===== src/rtl/proc_run_monitor_pkg.sv =====
// rtl/proc_run_monitor_pkg.sv - state encoding and trace entry sizing shared by proc_run_monitor
package proc_run_monitor_pkg;

   typedef enum logic [1:0] {
      ST_IDLE = 2'd0,
      ST_HOLD = 2'd1,
      ST_RUN  = 2'd2,
      ST_DONE = 2'd3
   } run_state_t;

   localparam int DEF_DATA_W = 16;
   localparam int DEF_CNT_W  = 16;

   // One trace entry is {core_out, cycle_cnt}.
   function automatic int trace_entry_w(input int data_w, input int cnt_w);
      return data_w + cnt_w;
   endfunction

endpackage


===== src/rtl/proc_mon_trace_fifo.sv =====
// rtl/proc_mon_trace_fifo.sv - first-word-fall-through trace FIFO that reports pushes dropped on full
module proc_mon_trace_fifo #(
   parameter int WIDTH = 32,
   parameter int DEPTH = 16
) (
   input  logic             i_clk,
   input  logic             i_reset,
   input  logic             i_flush,
   input  logic             i_push,
   input  logic [WIDTH-1:0] i_wdata,
   input  logic             i_ready,
   output logic             o_valid,
   output logic [WIDTH-1:0] o_rdata,
   output logic             o_drop
);

   localparam int AW = (DEPTH > 1) ? $clog2(DEPTH) : 1;

   logic [WIDTH-1:0] r_mem [DEPTH];
   logic [AW:0]      r_wr_ptr;
   logic [AW:0]      r_rd_ptr;
   logic             w_empty;
   logic             w_full;
   logic             w_pop;
   logic             w_wr_en;

   assign w_empty = (r_wr_ptr == r_rd_ptr);
   assign w_full  = (r_wr_ptr[AW] != r_rd_ptr[AW]) &&
                    (r_wr_ptr[AW-1:0] == r_rd_ptr[AW-1:0]);
   assign w_pop   = !w_empty && i_ready;
   // A push into a full FIFO survives only if the head leaves in the same cycle.
   assign w_wr_en = i_push && (!w_full || w_pop);
   assign o_drop  = i_push && w_full && !w_pop;
   assign o_valid = !w_empty;
   assign o_rdata = r_mem[r_rd_ptr[AW-1:0]];

   always_ff @(posedge i_clk or posedge i_reset) begin
      if (i_reset) begin
         r_wr_ptr <= '0;
         r_rd_ptr <= '0;
      end else if (i_flush) begin
         r_wr_ptr <= '0;
         r_rd_ptr <= '0;
      end else begin
         if (w_wr_en) begin
            r_wr_ptr <= r_wr_ptr + 1'b1;
         end
         if (w_pop) begin
            r_rd_ptr <= r_rd_ptr + 1'b1;
         end
      end
   end

   always_ff @(posedge i_clk) begin
      if (w_wr_en) begin
         r_mem[r_wr_ptr[AW-1:0]] <= i_wdata;
      end
   end

endmodule


===== src/rtl/proc_run_monitor.sv =====
// rtl/proc_run_monitor.sv - reset sequencer, run-cycle counter and out-bus tracer for Processor_main
// Optional stall termination is built when PROC_RUN_MONITOR_STALL_DETECT_EN is defined.
module proc_run_monitor
   import proc_run_monitor_pkg::*;
#(
   parameter int DATA_W       = DEF_DATA_W,
   parameter int CNT_W        = DEF_CNT_W,
   parameter int RST_CYCLES   = 2,
   parameter int MAX_CYCLES   = 1024,
   parameter int TRACE_DEPTH  = 16
`ifdef PROC_RUN_MONITOR_STALL_DETECT_EN
   ,parameter int STALL_CYCLES = 64
`endif
) (
   input  logic              i_clk,
   input  logic              i_reset,
   input  logic              i_start,
   output logic              o_core_reset,
   input  logic [DATA_W-1:0] i_core_out,
   input  logic              i_expect_en,
   input  logic [DATA_W-1:0] i_expect_val,
   output logic              o_busy,
   output logic              o_done,
   output logic              o_pass,
   output logic              o_timeout,
   output logic [CNT_W-1:0]  o_cycle_cnt,
   output logic              o_trace_valid,
   input  logic              i_trace_ready,
   output logic [DATA_W-1:0] o_trace_data,
   output logic [CNT_W-1:0]  o_trace_time,
   output logic              o_trace_overflow
`ifdef PROC_RUN_MONITOR_STALL_DETECT_EN
   ,output logic             o_stall
`endif
);

   localparam int               LP_ENTRY_W   = trace_entry_w(DATA_W, CNT_W);
   localparam int               LP_HOLD_W    = (RST_CYCLES > 1) ? $clog2(RST_CYCLES) : 1;
   localparam logic [LP_HOLD_W-1:0] LP_HOLD_INIT = LP_HOLD_W'(RST_CYCLES - 1);
   localparam logic [CNT_W-1:0] LP_LAST_CYCLE = CNT_W'(MAX_CYCLES - 1);

   run_state_t              r_state;
   run_state_t              w_state_next;
   logic [LP_HOLD_W-1:0]    r_hold_cnt;
   logic [CNT_W-1:0]        r_cycle_cnt;
   logic [DATA_W-1:0]       r_prev;
   logic                    r_pass;
   logic                    r_timeout;
   logic                    r_overflow;

   logic                    w_start_ok;
   logic                    w_match;
   logic                    w_last;
   logic                    w_push;
   logic                    w_drop;
   logic                    w_stall_hit;
   logic                    w_end_pass;
   logic                    w_end_timeout;
   logic                    w_end_stall;
   logic                    w_core_reset;
   logic                    w_busy;
   logic                    w_done;
   logic [LP_ENTRY_W-1:0]   w_trace_entry;

   assign w_start_ok = i_start && ((r_state == ST_IDLE) || (r_state == ST_DONE));
   assign w_match    = i_expect_en && (i_core_out == i_expect_val);
   assign w_last     = (r_cycle_cnt == LP_LAST_CYCLE);
   // cycle_cnt is zero only on the first RUN cycle, which is always captured.
   assign w_push     = (r_state == ST_RUN) &&
                       ((r_cycle_cnt == '0) || (i_core_out != r_prev));

`ifdef PROC_RUN_MONITOR_STALL_DETECT_EN
   localparam logic [CNT_W-1:0] LP_STALL_LAST = CNT_W'(STALL_CYCLES - 1);

   logic [CNT_W-1:0] r_stall_cnt;
   logic             r_stall;

   assign w_stall_hit = !w_push && (r_stall_cnt == LP_STALL_LAST);
   assign o_stall     = r_stall;

   always_ff @(posedge i_clk or posedge i_reset) begin
      if (i_reset) begin
         r_stall_cnt <= '0;
         r_stall     <= 1'b0;
      end else if (w_start_ok) begin
         r_stall_cnt <= '0;
         r_stall     <= 1'b0;
      end else if (r_state == ST_RUN) begin
         r_stall_cnt <= w_push ? '0 : r_stall_cnt + 1'b1;
         if (w_end_stall) begin
            r_stall <= 1'b1;
         end
      end
   end
`else
   assign w_stall_hit = 1'b0;
`endif

   always_ff @(posedge i_clk or posedge i_reset) begin
      if (i_reset) begin
         r_state <= ST_IDLE;
      end else begin
         r_state <= w_state_next;
      end
   end

   always_comb begin
      w_state_next  = r_state;
      w_core_reset  = 1'b1;
      w_busy        = 1'b0;
      w_done        = 1'b0;
      w_end_pass    = 1'b0;
      w_end_timeout = 1'b0;
      w_end_stall   = 1'b0;
      case (r_state)
         ST_IDLE: begin
            if (i_start) begin
               w_state_next = ST_HOLD;
            end
         end
         ST_HOLD: begin
            w_busy = 1'b1;
            if (r_hold_cnt == '0) begin
               w_state_next = ST_RUN;
            end
         end
         ST_RUN: begin
            w_busy       = 1'b1;
            w_core_reset = 1'b0;
            // Termination priority: match, then cycle limit, then stall.
            if (w_match) begin
               w_end_pass   = 1'b1;
               w_state_next = ST_DONE;
            end else if (w_last) begin
               w_end_timeout = 1'b1;
               w_state_next  = ST_DONE;
            end else if (w_stall_hit) begin
               w_end_stall  = 1'b1;
               w_state_next = ST_DONE;
            end
         end
         ST_DONE: begin
            w_done = 1'b1;
            if (i_start) begin
               w_state_next = ST_HOLD;
            end
         end
         default: begin
            w_state_next = ST_IDLE;
         end
      endcase
   end

   always_ff @(posedge i_clk or posedge i_reset) begin
      if (i_reset) begin
         r_hold_cnt  <= '0;
         r_cycle_cnt <= '0;
         r_prev      <= '0;
         r_pass      <= 1'b0;
         r_timeout   <= 1'b0;
         r_overflow  <= 1'b0;
      end else if (w_start_ok) begin
         r_hold_cnt  <= LP_HOLD_INIT;
         r_cycle_cnt <= '0;
         r_pass      <= 1'b0;
         r_timeout   <= 1'b0;
         r_overflow  <= 1'b0;
      end else begin
         if (w_drop) begin
            r_overflow <= 1'b1;
         end
         if ((r_state == ST_HOLD) && (r_hold_cnt != '0)) begin
            r_hold_cnt <= r_hold_cnt - 1'b1;
         end
         if (r_state == ST_RUN) begin
            r_prev <= i_core_out;
            // The counter freezes on the terminating cycle so it reports where the run ended.
            if (w_state_next == ST_RUN) begin
               r_cycle_cnt <= r_cycle_cnt + 1'b1;
            end
            if (w_end_pass) begin
               r_pass <= 1'b1;
            end
            if (w_end_timeout) begin
               r_timeout <= 1'b1;
            end
         end
      end
   end

   assign w_trace_entry = {i_core_out, r_cycle_cnt};

   logic [LP_ENTRY_W-1:0] w_trace_head;

   proc_mon_trace_fifo #(
      .WIDTH (LP_ENTRY_W),
      .DEPTH (TRACE_DEPTH)
   ) u_trace_fifo (
      .i_clk   (i_clk),
      .i_reset (i_reset),
      .i_flush (w_start_ok),
      .i_push  (w_push),
      .i_wdata (w_trace_entry),
      .i_ready (i_trace_ready),
      .o_valid (o_trace_valid),
      .o_rdata (w_trace_head),
      .o_drop  (w_drop)
   );

   assign o_trace_data     = w_trace_head[LP_ENTRY_W-1:CNT_W];
   assign o_trace_time     = w_trace_head[CNT_W-1:0];
   assign o_core_reset     = w_core_reset;
   assign o_busy           = w_busy;
   assign o_done           = w_done;
   assign o_pass           = r_pass;
   assign o_timeout        = r_timeout;
   assign o_cycle_cnt      = r_cycle_cnt;
   assign o_trace_overflow = r_overflow;

endmodule


===== config.mk =====
export PLATFORM = asap7
export DESIGN_NAME = proc_run_monitor
export DESIGN_NICKNAME = d
export VERILOG_FILES = /design/src/rtl/proc_run_monitor_pkg.sv /design/src/rtl/proc_mon_trace_fifo.sv /design/src/rtl/proc_run_monitor.sv
export SDC_FILE = /design/constraint.sdc
export NUM_CORES = 1
export LEC_CHECK = 0
export BUFFER_PORTS_ARGS = -buffer_cell BUFx2_ASAP7_75t_R
export CORE_MARGIN = 1.2
export CORE_UTILIZATION = 60
export CORNER = WC
export DETAILED_ROUTE_END_ITERATION = 6
export PLACE_DENSITY_LB_ADDON = 0.08
export SLEW_MARGIN = 20
export SYNTH_ARGS = -nofsm -noshare
export SYNTH_HDL_FRONTEND = slang
export SYNTH_SLANG_ARGS = --single-unit

===== constraint.sdc =====
# times in ps, capacitances in fF
create_clock -name i_clk -period 702 [get_ports i_clk]
set_clock_uncertainty 5 [all_clocks]
set_input_delay 35.1 -clock i_clk [delete_from_list [all_inputs] [get_ports i_clk]]
set_output_delay 35.1 -clock i_clk [all_outputs]
set_load 3 [all_outputs]

==> results of run 1 <==
[layout make-up]
type                    count  area, µm²  share of cell area [%]
inverters                 382       16.9                    3.91
tie cells                  48       2.10                   0.486
flip-flops and latches    560        167                    38.8
clock inverters            10       1.12                   0.260
multi-input cells        2034        200                    46.4
clock buffers              47       13.2                    3.06
repair buffers            259       23.6                    5.47
well taps                 241       7.03                    1.63
[state kept, by name (all words and copies together) (netlist names)]
register,cells
u_trace_fifo.r_mem,512
o_cycle_cnt,16
r_prev,16
u_trace_fifo.r_rd_ptr,5
u_trace_fifo.r_wr_ptr,5
r_state,2
o_pass,1
o_timeout,1
o_trace_overflow,1
r_hold_cnt,1
[final timing paths]
kind,startpoint,endpoint,slack (ps)
worst max register to register,r_state[1]$_DFF_PP0_,u_trace_fifo.r_mem[14][2]$_DFFE_PP_,17
max in group asynchronous,i_reset,u_trace_fifo.r_wr_ptr[1]$_DFFE_PP0P_,586
min in group asynchronous,i_reset,o_cycle_cnt[15]$_DFFE_PP0P_,23
worst min register to register,u_trace_fifo.r_mem[9][7]$_DFFE_PP_,u_trace_fifo.r_mem[9][7]$_DFFE_PP_,74
worst min-delay path,i_core_out[4],r_prev[4]$_DFFE_PP0P_,6
worst max-delay path,u_trace_fifo.r_rd_ptr[0]$_DFFE_PP0P_,o_trace_data[14],-0.4
[synthesized netlist by cell type (48+ instances only)]
library cell / n
DFFHQNx1: 512
AO21x1: 418
INVx1: 382
OA21x2: 357
BUFx2: 269
AND3x1: 255
NAND2x1: 239
OA211x2: 228
AOI21x1: 179
OR3x1: 166
NOR2x1: 69
BUFx3: 51
DFFASRHQNx1: 48
[report_power, final]
group	leakage, µW	switching, µW	internal [µW]
Clock	0.300	268	320
Combinational	3.61	718	663
Sequential	1.58	83.4	998
Total	5.49	1070	1980
[worst max-delay path: cells and delay by family, from the launching register on]
family | cells | cell delay [ps]
buffers and inverters | 3 | 137
AOI/OAI and AO/OA | 2 | 95
and+or+nand+nor | 3 | 110
DFF | 1 | 111
[routing by layer]
layer | vias up | part of all wire (%)
M1 | 11119 | -
M2 | 17081 | 34
M3 | 2588 | 48
M4 | 195 | 17
M5 | 8 | 1.3
M6 | 0 | 0.093
M7 | - | 0
[what timing repair did]
action	in CTS	in global routing
hold buffers	37	1
pin swaps	0	4
gates resized for setup	43	29
cloned	1	2
endpoints found under the setup margin	32	32
hold endpoints to repair	180	1
setup buffers	1	2
[kinds of logic after synthesis]
family,Yosys count,share of synthesized area [%]
XOR/XNOR,37,1.48
AND/OR/NAND/NOR,798,17.4
other,1,0.0107
AO/OA/AOI/OAI,1199,30.0
buffers and inverters,704,10.0
flip-flops,560,41.0
[through the flow]
step	setup TNS (ps)	hold slack, ps	power [µW]	cells
finish	-0.645	6.09	3060	3581
detailed placement	0	74.6	2440	3472
CTS	-8.22	1.44	3020	3568
floorplan	0	48.0	2250	3346
global route	-14.5	4.85	3130	3581
global placement	0	73.7	2430	3470
==> run metrics, run 1 <==
DIE AREA 812 µm²; CP max FO 94; most heavily used metal layer in global routing M2; failing checks negative setup slack; first-pass GRT wire length 15.7 mm; achievable frequency approximately 1400 MHz; ANT nets after route 0; number of buffer cells added on primary ports 91; clock root cell BUFx8; post-layout util 64.0%; fraction of M3 tracks used by global routing 31.0%; worst slack at placement 53.8 ps; most common cell after layout, fill and taps aside DFFHQNx1; M2 layer wirelength in the final routing 3.63 mm; vias in the first global route around 27000; number of max-cap violations 0; pin count of the biggest net entering global routing 96; RSZ-0062 raised after global routing true; TritonCTS clock tree done; number of endpoints with negative hold slack in the final report 0; number of different library cells in the post-synthesis netlist 35; Hold WC Path Type primary input to flop; Worst IR Drop VDD 0.00286 V; Yosys warning count 1; main flop type after synthesis DFFHQNx1; M4 wirelength from detailed routing 1.78 mm; Placement Cell Area just over 400 µm²; CTS sink cnt 560; sequential area share after synthesis around two fifths; number of antenna diodes 0; Cell Chain, Critical Path BUFx6f, BUFx16f, NAND2x1, OA211x2, OR3x1, AND3x1, AO21x1, BUFx2; horizontal die dimension 28.5 µm; final estimated routing congestion in global placement 0.576; die boundary height approximately 29 µm; standard-cell rows 96; Setup-failing EPs final 2; Data required, critical path 662 ps; DPL Wire Length between 6 and 7 mm; slowest CP cell DFFASRHQNx1; #FFs+latches synth 560; wirelength, routed around 11 mm; most frequent cells in the layout 512 x DFFHQNx1, 417 x AO21x1, 376 x INVx1; number of primary I/O pins 92; number of remaining DRC errors 0; post-synthesis to final-layout area growth 5.59%; fin nets 3353; number of cells traversed by the worst register-to-register path 9; Area contributors post-synth DFFHQNx1 37%, AO21x1 8.9%, OA21x2 8.9%; Max Buffers Root-to-Sink 3; slew at the pin closest to its max-slew limit 261 ps; share of cells above drive strength 1 29.2%; CORE AREA ~670 µm²; cell leakage power 5.49 µW; number of buffers added by the clock tree synthesis step 31; kind of end point of the critical path primary output; critical path's largest stage delay 111 ps; library cell with the largest summed area after synthesis DFFHQNx1; post-synthesis cell area 409 µm²; startpoint kind of the worst setup timing path flop; Avg WL per Cell 3.00 µm; vias post-DR 30991; final worst-path cycle share 100%; power density of the placed cells 7080 nW/µm²; Cells after Synth 3299; Cells on Worst Hold Path 4; total number of H-tree levels 1; final std cell area, no fill about 430 µm²; relative max-transition margin 18.4%; M4 usage just under 5%; initial core utilization about three fifths; sum of M3 wire segment lengths after detailed routing 5.19 mm; clock-pin slew on the worst setup and hold paths 27 ps; fill cell count ~3600; final setup margin -0.433 ps; Final Max Slew Viols 0; Synth top area share a little over a third; Pre-antenna DRT Iters 4; Post-Syn Area per Cell 0.124 µm²; data arrival time at the worst-slack endpoint between 600 and 700 ps; final critical delay including setup and external delays between 700 and 800 ps; Overall Global Routing Usage ~15%; fraction of registers with async set or reset after synthesis 8.57%; initial detailed-routing violation count ~760; routed via count divided by cell count 8.65; Worst-Skew Late Latency 155 ps; kind of critical path flop to primary output; outcome finished with violations; aggregate global routing overflow 0; fraction of M2 tracks used by global routing 36.5%
Note: power is estimated with default switching activity, not from simulation.
==> run 2: changes to the inputs <==
CORE_UTILIZATION = 63   (was 60)
==> run 2 against run 1 <==
  * The run now ends clean
  * Die area decreased by 4.4%
  * Hold slack improved by 6.9 ps
  * Clock-buffer cell count increased by 1
  * Sequential cell count unchanged
  * Via count increased by 0.78%
  * Sequential share of layout area increased by 0.11 points
  * Critical path depth decreased by 1
  * Non-clock buffer count increased by 13
  * Clock power decreased by 7.3%
  * Final area decreased by 0.27%
  * Maximum frequency increased by 1.8%
==> run metrics, run 2 (synthesis results as in run 1) <==
outcome finished, final reports clean (was finished with violations); hold_ws 13.0 ps (was 6.09 ps); vias in the first global route 27480 (was 26921); pin count of the biggest net entering global routing 72 (was 96); number of max-cap violations 0 (unchanged); share of cells above drive strength 1 29.5% (was 29.2%); data arrival time at the worst-slack endpoint 650 ps (was 662 ps); number of buffers added by the clock tree synthesis step 31 (unchanged); total number of H-tree levels 1 (unchanged); kind of end point of the critical path primary output (unchanged); Worst-Skew Late Latency 152 ps (was 155 ps); clock-pin slew on the worst setup and hold paths 26 ps (was 27 ps); Final Max Slew Viols 0 (unchanged); number of antenna diodes 0 (unchanged); standard-cell rows 93 (was 96); most common cell after layout, fill and taps aside DFFHQNx1 (unchanged); Worst IR Drop VDD 0.00352 V (was 0.00286 V); Setup TNS Final 0 ps (was -0.645 ps); final critical delay including setup and external delays 690 ps (was 702 ps); cell leakage power 5.47 µW (was 5.49 µW); Max Buffers Root-to-Sink 3 (unchanged); Avg WL per Cell 3.04 µm (was 3.00 µm); Hold WC Path Type primary input to flop (unchanged); Final Instance Count excl. Fillers 3585 (was 3581); number of cells after detailed placement 3462 (was 3472); relative max-transition margin 18.5% (was 18.4%); number of flip-flops under the largest register name 512 (unchanged); Top delay family on crit path compound AO/OA/AOI/OAI gates (was buffers and inverters); CORE AREA 637 µm² (was 675 µm²); Cell Chain, Critical Path BUFx6f, BUFx6f, OA211x2, OR3x1, OA211x2, AO21x1, BUFx2 (was BUFx6f, BUFx16f, NAND2x1, OA211x2, OR3x1, AND3x1, AO21x1, BUFx2); initial core utilization 64.1% (was 60.6%); TritonCTS clock tree done (unchanged); number of buffer cells added on primary ports 91 (unchanged); final std cell area, no fill 430 µm² (was 432 µm²); Data required, critical path 662 ps (about the same); vias post-DR 31233 (was 30991); DIE AREA 777 µm² (was 812 µm²); post-synthesis to final-layout area growth 5.30% (was 5.59%); first-pass GRT wire length 15.9 mm (was 15.7 mm); final estimated routing congestion in global placement 0.586 (was 0.576); slew at the pin closest to its max-slew limit 261 ps (about the same); number of remaining DRC errors 0 (unchanged); DPL Wire Length 6.64 mm (was 6.62 mm); critical path's largest stage delay 108 ps (was 111 ps); aggregate global routing overflow 0 (unchanged); clock root cell BUFx8 (unchanged); slowest CP cell DFFASRHQNx1 (unchanged); initial detailed-routing violation count 783 (was 762); Overall Global Routing Usage 16.4% (was 15.2%); fin nets 3366 (was 3353); die boundary height 27.9 µm (was 28.5 µm); number of primary I/O pins 92 (unchanged); ANT nets after route 0 (unchanged); achievable frequency 1450 MHz (was 1420 MHz); Placement Cell Area 410 µm² (was 411 µm²); final worst-path cycle share 98.3% (was 100%); CTS sink cnt 560 (unchanged); kind of critical path flop to primary output (unchanged); horizontal die dimension 27.9 µm (was 28.5 µm); number of endpoints with negative hold slack in the final report 0 (unchanged); buffer and inverter count on the worst path 3 (unchanged); routed via count divided by cell count 8.71 (was 8.65); most frequent cells in the layout 512 x DFFHQNx1, 417 x AO21x1, 376 x INVx1 (unchanged); Pre-antenna DRT Iters 4 (unchanged); CP max FO 48 (was 94); Setup-failing EPs final 0 (was 2); wirelength, routed 10.9 mm (was 10.7 mm); power density of the placed cells 7010 nW/µm² (was 7080 nW/µm²); startpoint kind of the worst setup timing path flop (unchanged)
==> run 2: changes by cell type in the layout (fill, tap and decap cells not counted), sizes merged <==
cell	change
INV	-1
CKINVDC	-1
BUF	+14
==> run 2: through the flow <==
| step | total power, µW | setup WS [ps] | util (%) |
|---|---|---|---|
| after floorplan | 2250 | 186 | - |
| after global placement | 2430 | 79.2 | 64.4 |
| after detailed placement | 2440 | 78.2 | 64.4 |
| after CTS | 2980 | 0.258 | 67.1 |
| after global routing | 3090 | -2.71 | 67.5 |
| final | 3020 | 11.9 | 67.5 |
==> run 2: repair_timing <==
| item | 4_1_cts | 5_1_grt |
|---|---|---|
| pin swaps | 0 | 2 |
| cloned | 0 | 3 |
| setup endpoints to repair | 32 | 32 |
| resized for setup | 30 | 12 |
| hold buffers | 47 | 0 |
| hold endpoints to repair | 198 | 0 |
| setup buffers | 2 | 4 |
==> run 2: final timing paths <==
kind | from | endpoint | slack [ps] | cells past startpoint
max in group asynchronous | i_reset | u_trace_fifo.r_wr_ptr[2]$_DFFE_PP0P_ | 585 | 6
worst min-delay path | i_trace_ready | o_trace_overflow$_DFFE_PP0P_ | 13 | 6
min in group asynchronous | i_reset | r_state[1]$_DFF_PP0_ | 19 | 6
worst min register to register | u_trace_fifo.r_mem[14][20]$_DFFE_PP_ | u_trace_fifo.r_mem[14][20]$_DFFE_PP_ | 74 | 1
worst max register to register | r_state[1]$_DFF_PP0_ | u_trace_fifo.r_mem[0][19]$_DFFE_PP_ | 41 | 9
worst max-delay path | u_trace_fifo.r_rd_ptr[1]$_DFFE_PP0P_ | o_trace_data[4] | 12 | 7
==> run 2: where the power goes <==
| group | internal (µW) | switching, µW |
|---|---|---|
| sequential | 998 | 83.9 |
| clock | 284 | 260 |
| combinational | 663 | 723 |
| total | 1950 | 1070 |
==> run 2: metal layers <==
metal  part of all wire, %  GRT usage (%)  wire length (µm)
M2                      32           39.6              3530
M3                      47           32.6              5150
M4                      18           5.93              2010
M5                     1.7           1.96               188
M6                    0.22              0                24
M7                       0              0                 0
==> run 2: final cells by class <==
type | instances | area [µm²]
sequential | 560 | 167
multi-input combinational | 2034 | 200
tap | 233 | 6.79
clock inverter | 8 | 0.612
tie | 48 | 2.10
timing repair buffer | 272 | 24.3
clock buffer | 48 | 12.1
fill | 3317 | 207
inverter | 382 | 16.9
==> run 2: tightest hold or removal path, cell delays in order <==
cell and delay, ps:
BUFx2 24, BUFx2 30, INVx1 11, AND2x2 31, AND4x1 25, OA21x2 36
==> run 3: changes to the inputs <==
--- a/constraint.sdc
+++ b/constraint.sdc
@@ -4,3 +4,3 @@
 set_input_delay 35.1 -clock i_clk [delete_from_list [all_inputs] [get_ports i_clk]]
 set_output_delay 35.1 -clock i_clk [all_outputs]
-set_load 3 [all_outputs]
+set_load 0.5 [all_outputs]
==> run 3 against run 2 <==
  * Sequential cell count is the same
  * The flow now finishes with violations (negative setup slack)
  * First-iteration DRC count grew 13%
  * Utilization shrank 0.064 points
  * Via count is essentially flat
  * Combinational power shrank 4%
  * Critical endpoint is now o_trace_data[14]
==> run metrics, run 3 (synthesis results as in run 1) <==
die boundary height 27.9 µm (unchanged); achievable frequency 1420 MHz (was 1450 MHz); net switching share of the total power 34.0% (was 35.4%); number of remaining DRC errors 0 (unchanged); most common cell after layout, fill and taps aside DFFHQNx1 (unchanged); Worst-Skew Late Latency 151 ps (was 152 ps); Data required, critical path 662 ps (about the same); cell leakage power 5.45 µW (was 5.47 µW); number of buffer cells added on primary ports 91 (unchanged); initial detailed-routing violation count 886 (was 783); number of max-cap violations 0 (unchanged); Cells on Worst Hold Path 4 (was 6); fraction of M2 tracks used by global routing 39.1% (was 39.6%); vias post-DR 31238 (was 31233); CP max FO 82 (was 48); clock root cell BUFx8 (unchanged); total number of H-tree levels 1 (unchanged); power density of the placed cells 6950 nW/µm² (was 7010 nW/µm²); CORE AREA 637 µm² (unchanged); relative max-transition margin 18.2% (was 18.5%); data arrival time at the worst-slack endpoint 666 ps (was 650 ps); most frequent cells in the layout 512 x DFFHQNx1, 417 x AO21x1, 376 x INVx1 (unchanged); final estimated routing congestion in global placement 0.576 (was 0.586); failing checks negative setup slack; DIE AREA 777 µm² (unchanged); horizontal die dimension 27.9 µm (unchanged); routed via count divided by cell count 8.73 (was 8.71); Max Buffers Root-to-Sink 3 (unchanged); final critical delay including setup and external delays 706 ps (was 690 ps); vias in the first global route 27469 (was 27480); outcome finished with violations (was finished, final reports clean); Worst IR Drop VDD 0.00355 V (was 0.00352 V); pin count of the biggest net entering global routing 89 (was 72); critical path startpoint u_trace_fifo.r_rd_ptr[0]$_DFFE_PP0P_ (was u_trace_fifo.r_rd_ptr[1]$_DFFE_PP0P_); sequential power share 36.2% (was 35.9%); DPL Wire Length 6.65 mm (was 6.64 mm); net switching power 1020 µW (was 1070 µW); first-pass GRT wire length 15.8 mm (was 15.9 mm); kind of end point of the critical path primary output (unchanged); number of antenna diodes 0 (unchanged); number of endpoints with negative hold slack in the final report 0 (unchanged); standard-cell rows 93 (unchanged); reg2reg setup slack 37 ps (was 41 ps); M4 usage 6.00% (was 5.93%); ANT nets after route 0 (unchanged); number of buffers added by the clock tree synthesis step 31 (unchanged); fill cell count 3342 (was 3317); Setup-failing EPs final 1 (was 0); final setup margin -4.35 ps (was 11.9 ps); M4 wirelength from detailed routing 2.03 mm (was 2.01 mm); kind of critical path flop to primary output (unchanged); Avg WL per Cell 3.04 µm (about the same); Placement Cell Area 410 µm² (about the same); endpoint of the worst setup timing path o_trace_data[14] (was o_trace_data[4]); post-synthesis to final-layout area growth 5.20% (was 5.30%); fin nets 3359 (was 3366); Tot Pwr 2990 µW (was 3020 µW); fraction of M3 tracks used by global routing 32.6% (about the same); internal power contribution 1970 µW (was 1950 µW); relative contribution of combinational cells to total power 44.5% (was 46.0%); number of flip-flops under the largest register name 512 (unchanged); startpoint kind of the worst setup timing path flop (unchanged); sum of M3 wire segment lengths after detailed routing 5.12 mm (was 5.15 mm); Overall Global Routing Usage 16.3% (was 16.4%); number of cells traversed by the worst register-to-register path 9 (unchanged); RSZ-0062 raised after global routing true; final std cell area, no fill 430 µm² (about the same); initial core utilization 64.1% (unchanged); relative contribution of the clock network to total power 19.3% (was 18.1%); share of cells above drive strength 1 29.3% (was 29.5%); final worst-path cycle share 101% (was 98.3%); TritonCTS clock tree done (unchanged); destination of the worst register-to-register timing path u_trace_fifo.r_mem[12][24]$_DFFE_PP_ (was u_trace_fifo.r_mem[0][19]$_DFFE_PP_); Worst R2R Start u_trace_fifo.r_rd_ptr[0]$_DFFE_PP0P_ (was r_state[1]$_DFF_PP0_); CTS sink cnt 560 (unchanged); M2 layer wirelength in the final routing 3.53 mm (about the same); hold_ws 1.91 ps (was 13.0 ps); Pre-antenna DRT Iters 4 (unchanged); Hold WC Path Type primary input to flop (unchanged); slew at the pin closest to its max-slew limit 262 ps (was 261 ps); clock-pin slew on the worst setup and hold paths 27 ps (was 26 ps); number of primary I/O pins 92 (unchanged); wirelength, routed 10.9 mm (about the same); most heavily used metal layer in global routing M2 (unchanged); Final Max Slew Viols 0 (unchanged); aggregate global routing overflow 0 (unchanged)
## run 3: layout make-up
class | count | area, µm² | share of cell area [%]
Multi-Input combinational cell | 2034 | 200 | 46.5
Tie cell | 48 | 2.10 | 0.488
Timing Repair Buffer | 265 | 22.9 | 5.33
Inverter | 382 | 16.8 | 3.91
Clock inverter | 9 | 0.714 | 0.166
Tap cell | 233 | 6.79 | 1.58
Clock buffer | 47 | 13.0 | 3.02
Sequential cell | 560 | 167 | 39.0
## run 3: routing by layer
metal,up-vias,share of wire (%)
M3,2862,47
M1,11133,-
M6,0,0.17
M5,10,1.6
M4,223,19
M2,17010,32
M7,-,0
## run 3: worst min path at each step
stage / startpoint / to
floorplan: i_start / r_state[1]$_DFF_PP0_
global placement: u_trace_fifo.r_mem[14][2]$_DFFE_PP_ / u_trace_fifo.r_mem[14][2]$_DFFE_PP_
detailed placement: u_trace_fifo.r_mem[9][3]$_DFFE_PP_ / u_trace_fifo.r_mem[9][3]$_DFFE_PP_
CTS: i_core_out[15] / u_trace_fifo.r_mem[13][31]$_DFFE_PP_
global route: i_core_out[15] / u_trace_fifo.r_mem[5][31]$_DFFE_PP_
finish: i_core_out[15] / u_trace_fifo.r_mem[5][31]$_DFFE_PP_
## run 3: stage by stage
stage | worst slack, ps | cells | utilization [%] | TNS (ps)
after floorplan | 187 | 3346 | - | 0
after global placement | 86.4 | 3463 | 64.4 | 0
after detailed placement | 81.0 | 3463 | 64.4 | 0
after CTS | 0.149 | 3566 | 67.2 | 0
after global routing | -8.82 | 3578 | 67.5 | -35.9
final | -4.35 | 3578 | 67.5 | -4.35
## run 3: worst max-delay path, stage by stage (launching register included)
cell         delay, ps
DFFASRHQNx1        101
BUFx12              58
BUFx8               70
NAND2x1             49
OA211x2             47
OR3x1               27
AND3x1              51
AO21x1              32
BUFx2               28
## run 3: repair_timing
| item | in CTS | in global routing |
|---|---|---|
| setup buffers | 2 | 3 |
| pin swaps | 0 | 4 |
| setup endpoints to repair | 32 | 27 |
| hold endpoints to repair | 184 | 0 |
| hold buffers | 43 | 0 |
| cloned | 2 | 1 |
| gates resized for setup | 19 | 7 |
## run 3: power groups by stage
stage / sequential, µW / clock (µW) / combinational [µW]
floorplan: 1100 / 0 / 1100
global placement: 1110 / 0 / 1270
detailed placement: 1110 / 0 / 1280
CTS: 1080 / 572 / 1300
global route: 1090 / 593 / 1380
finish: 1080 / 576 / 1330
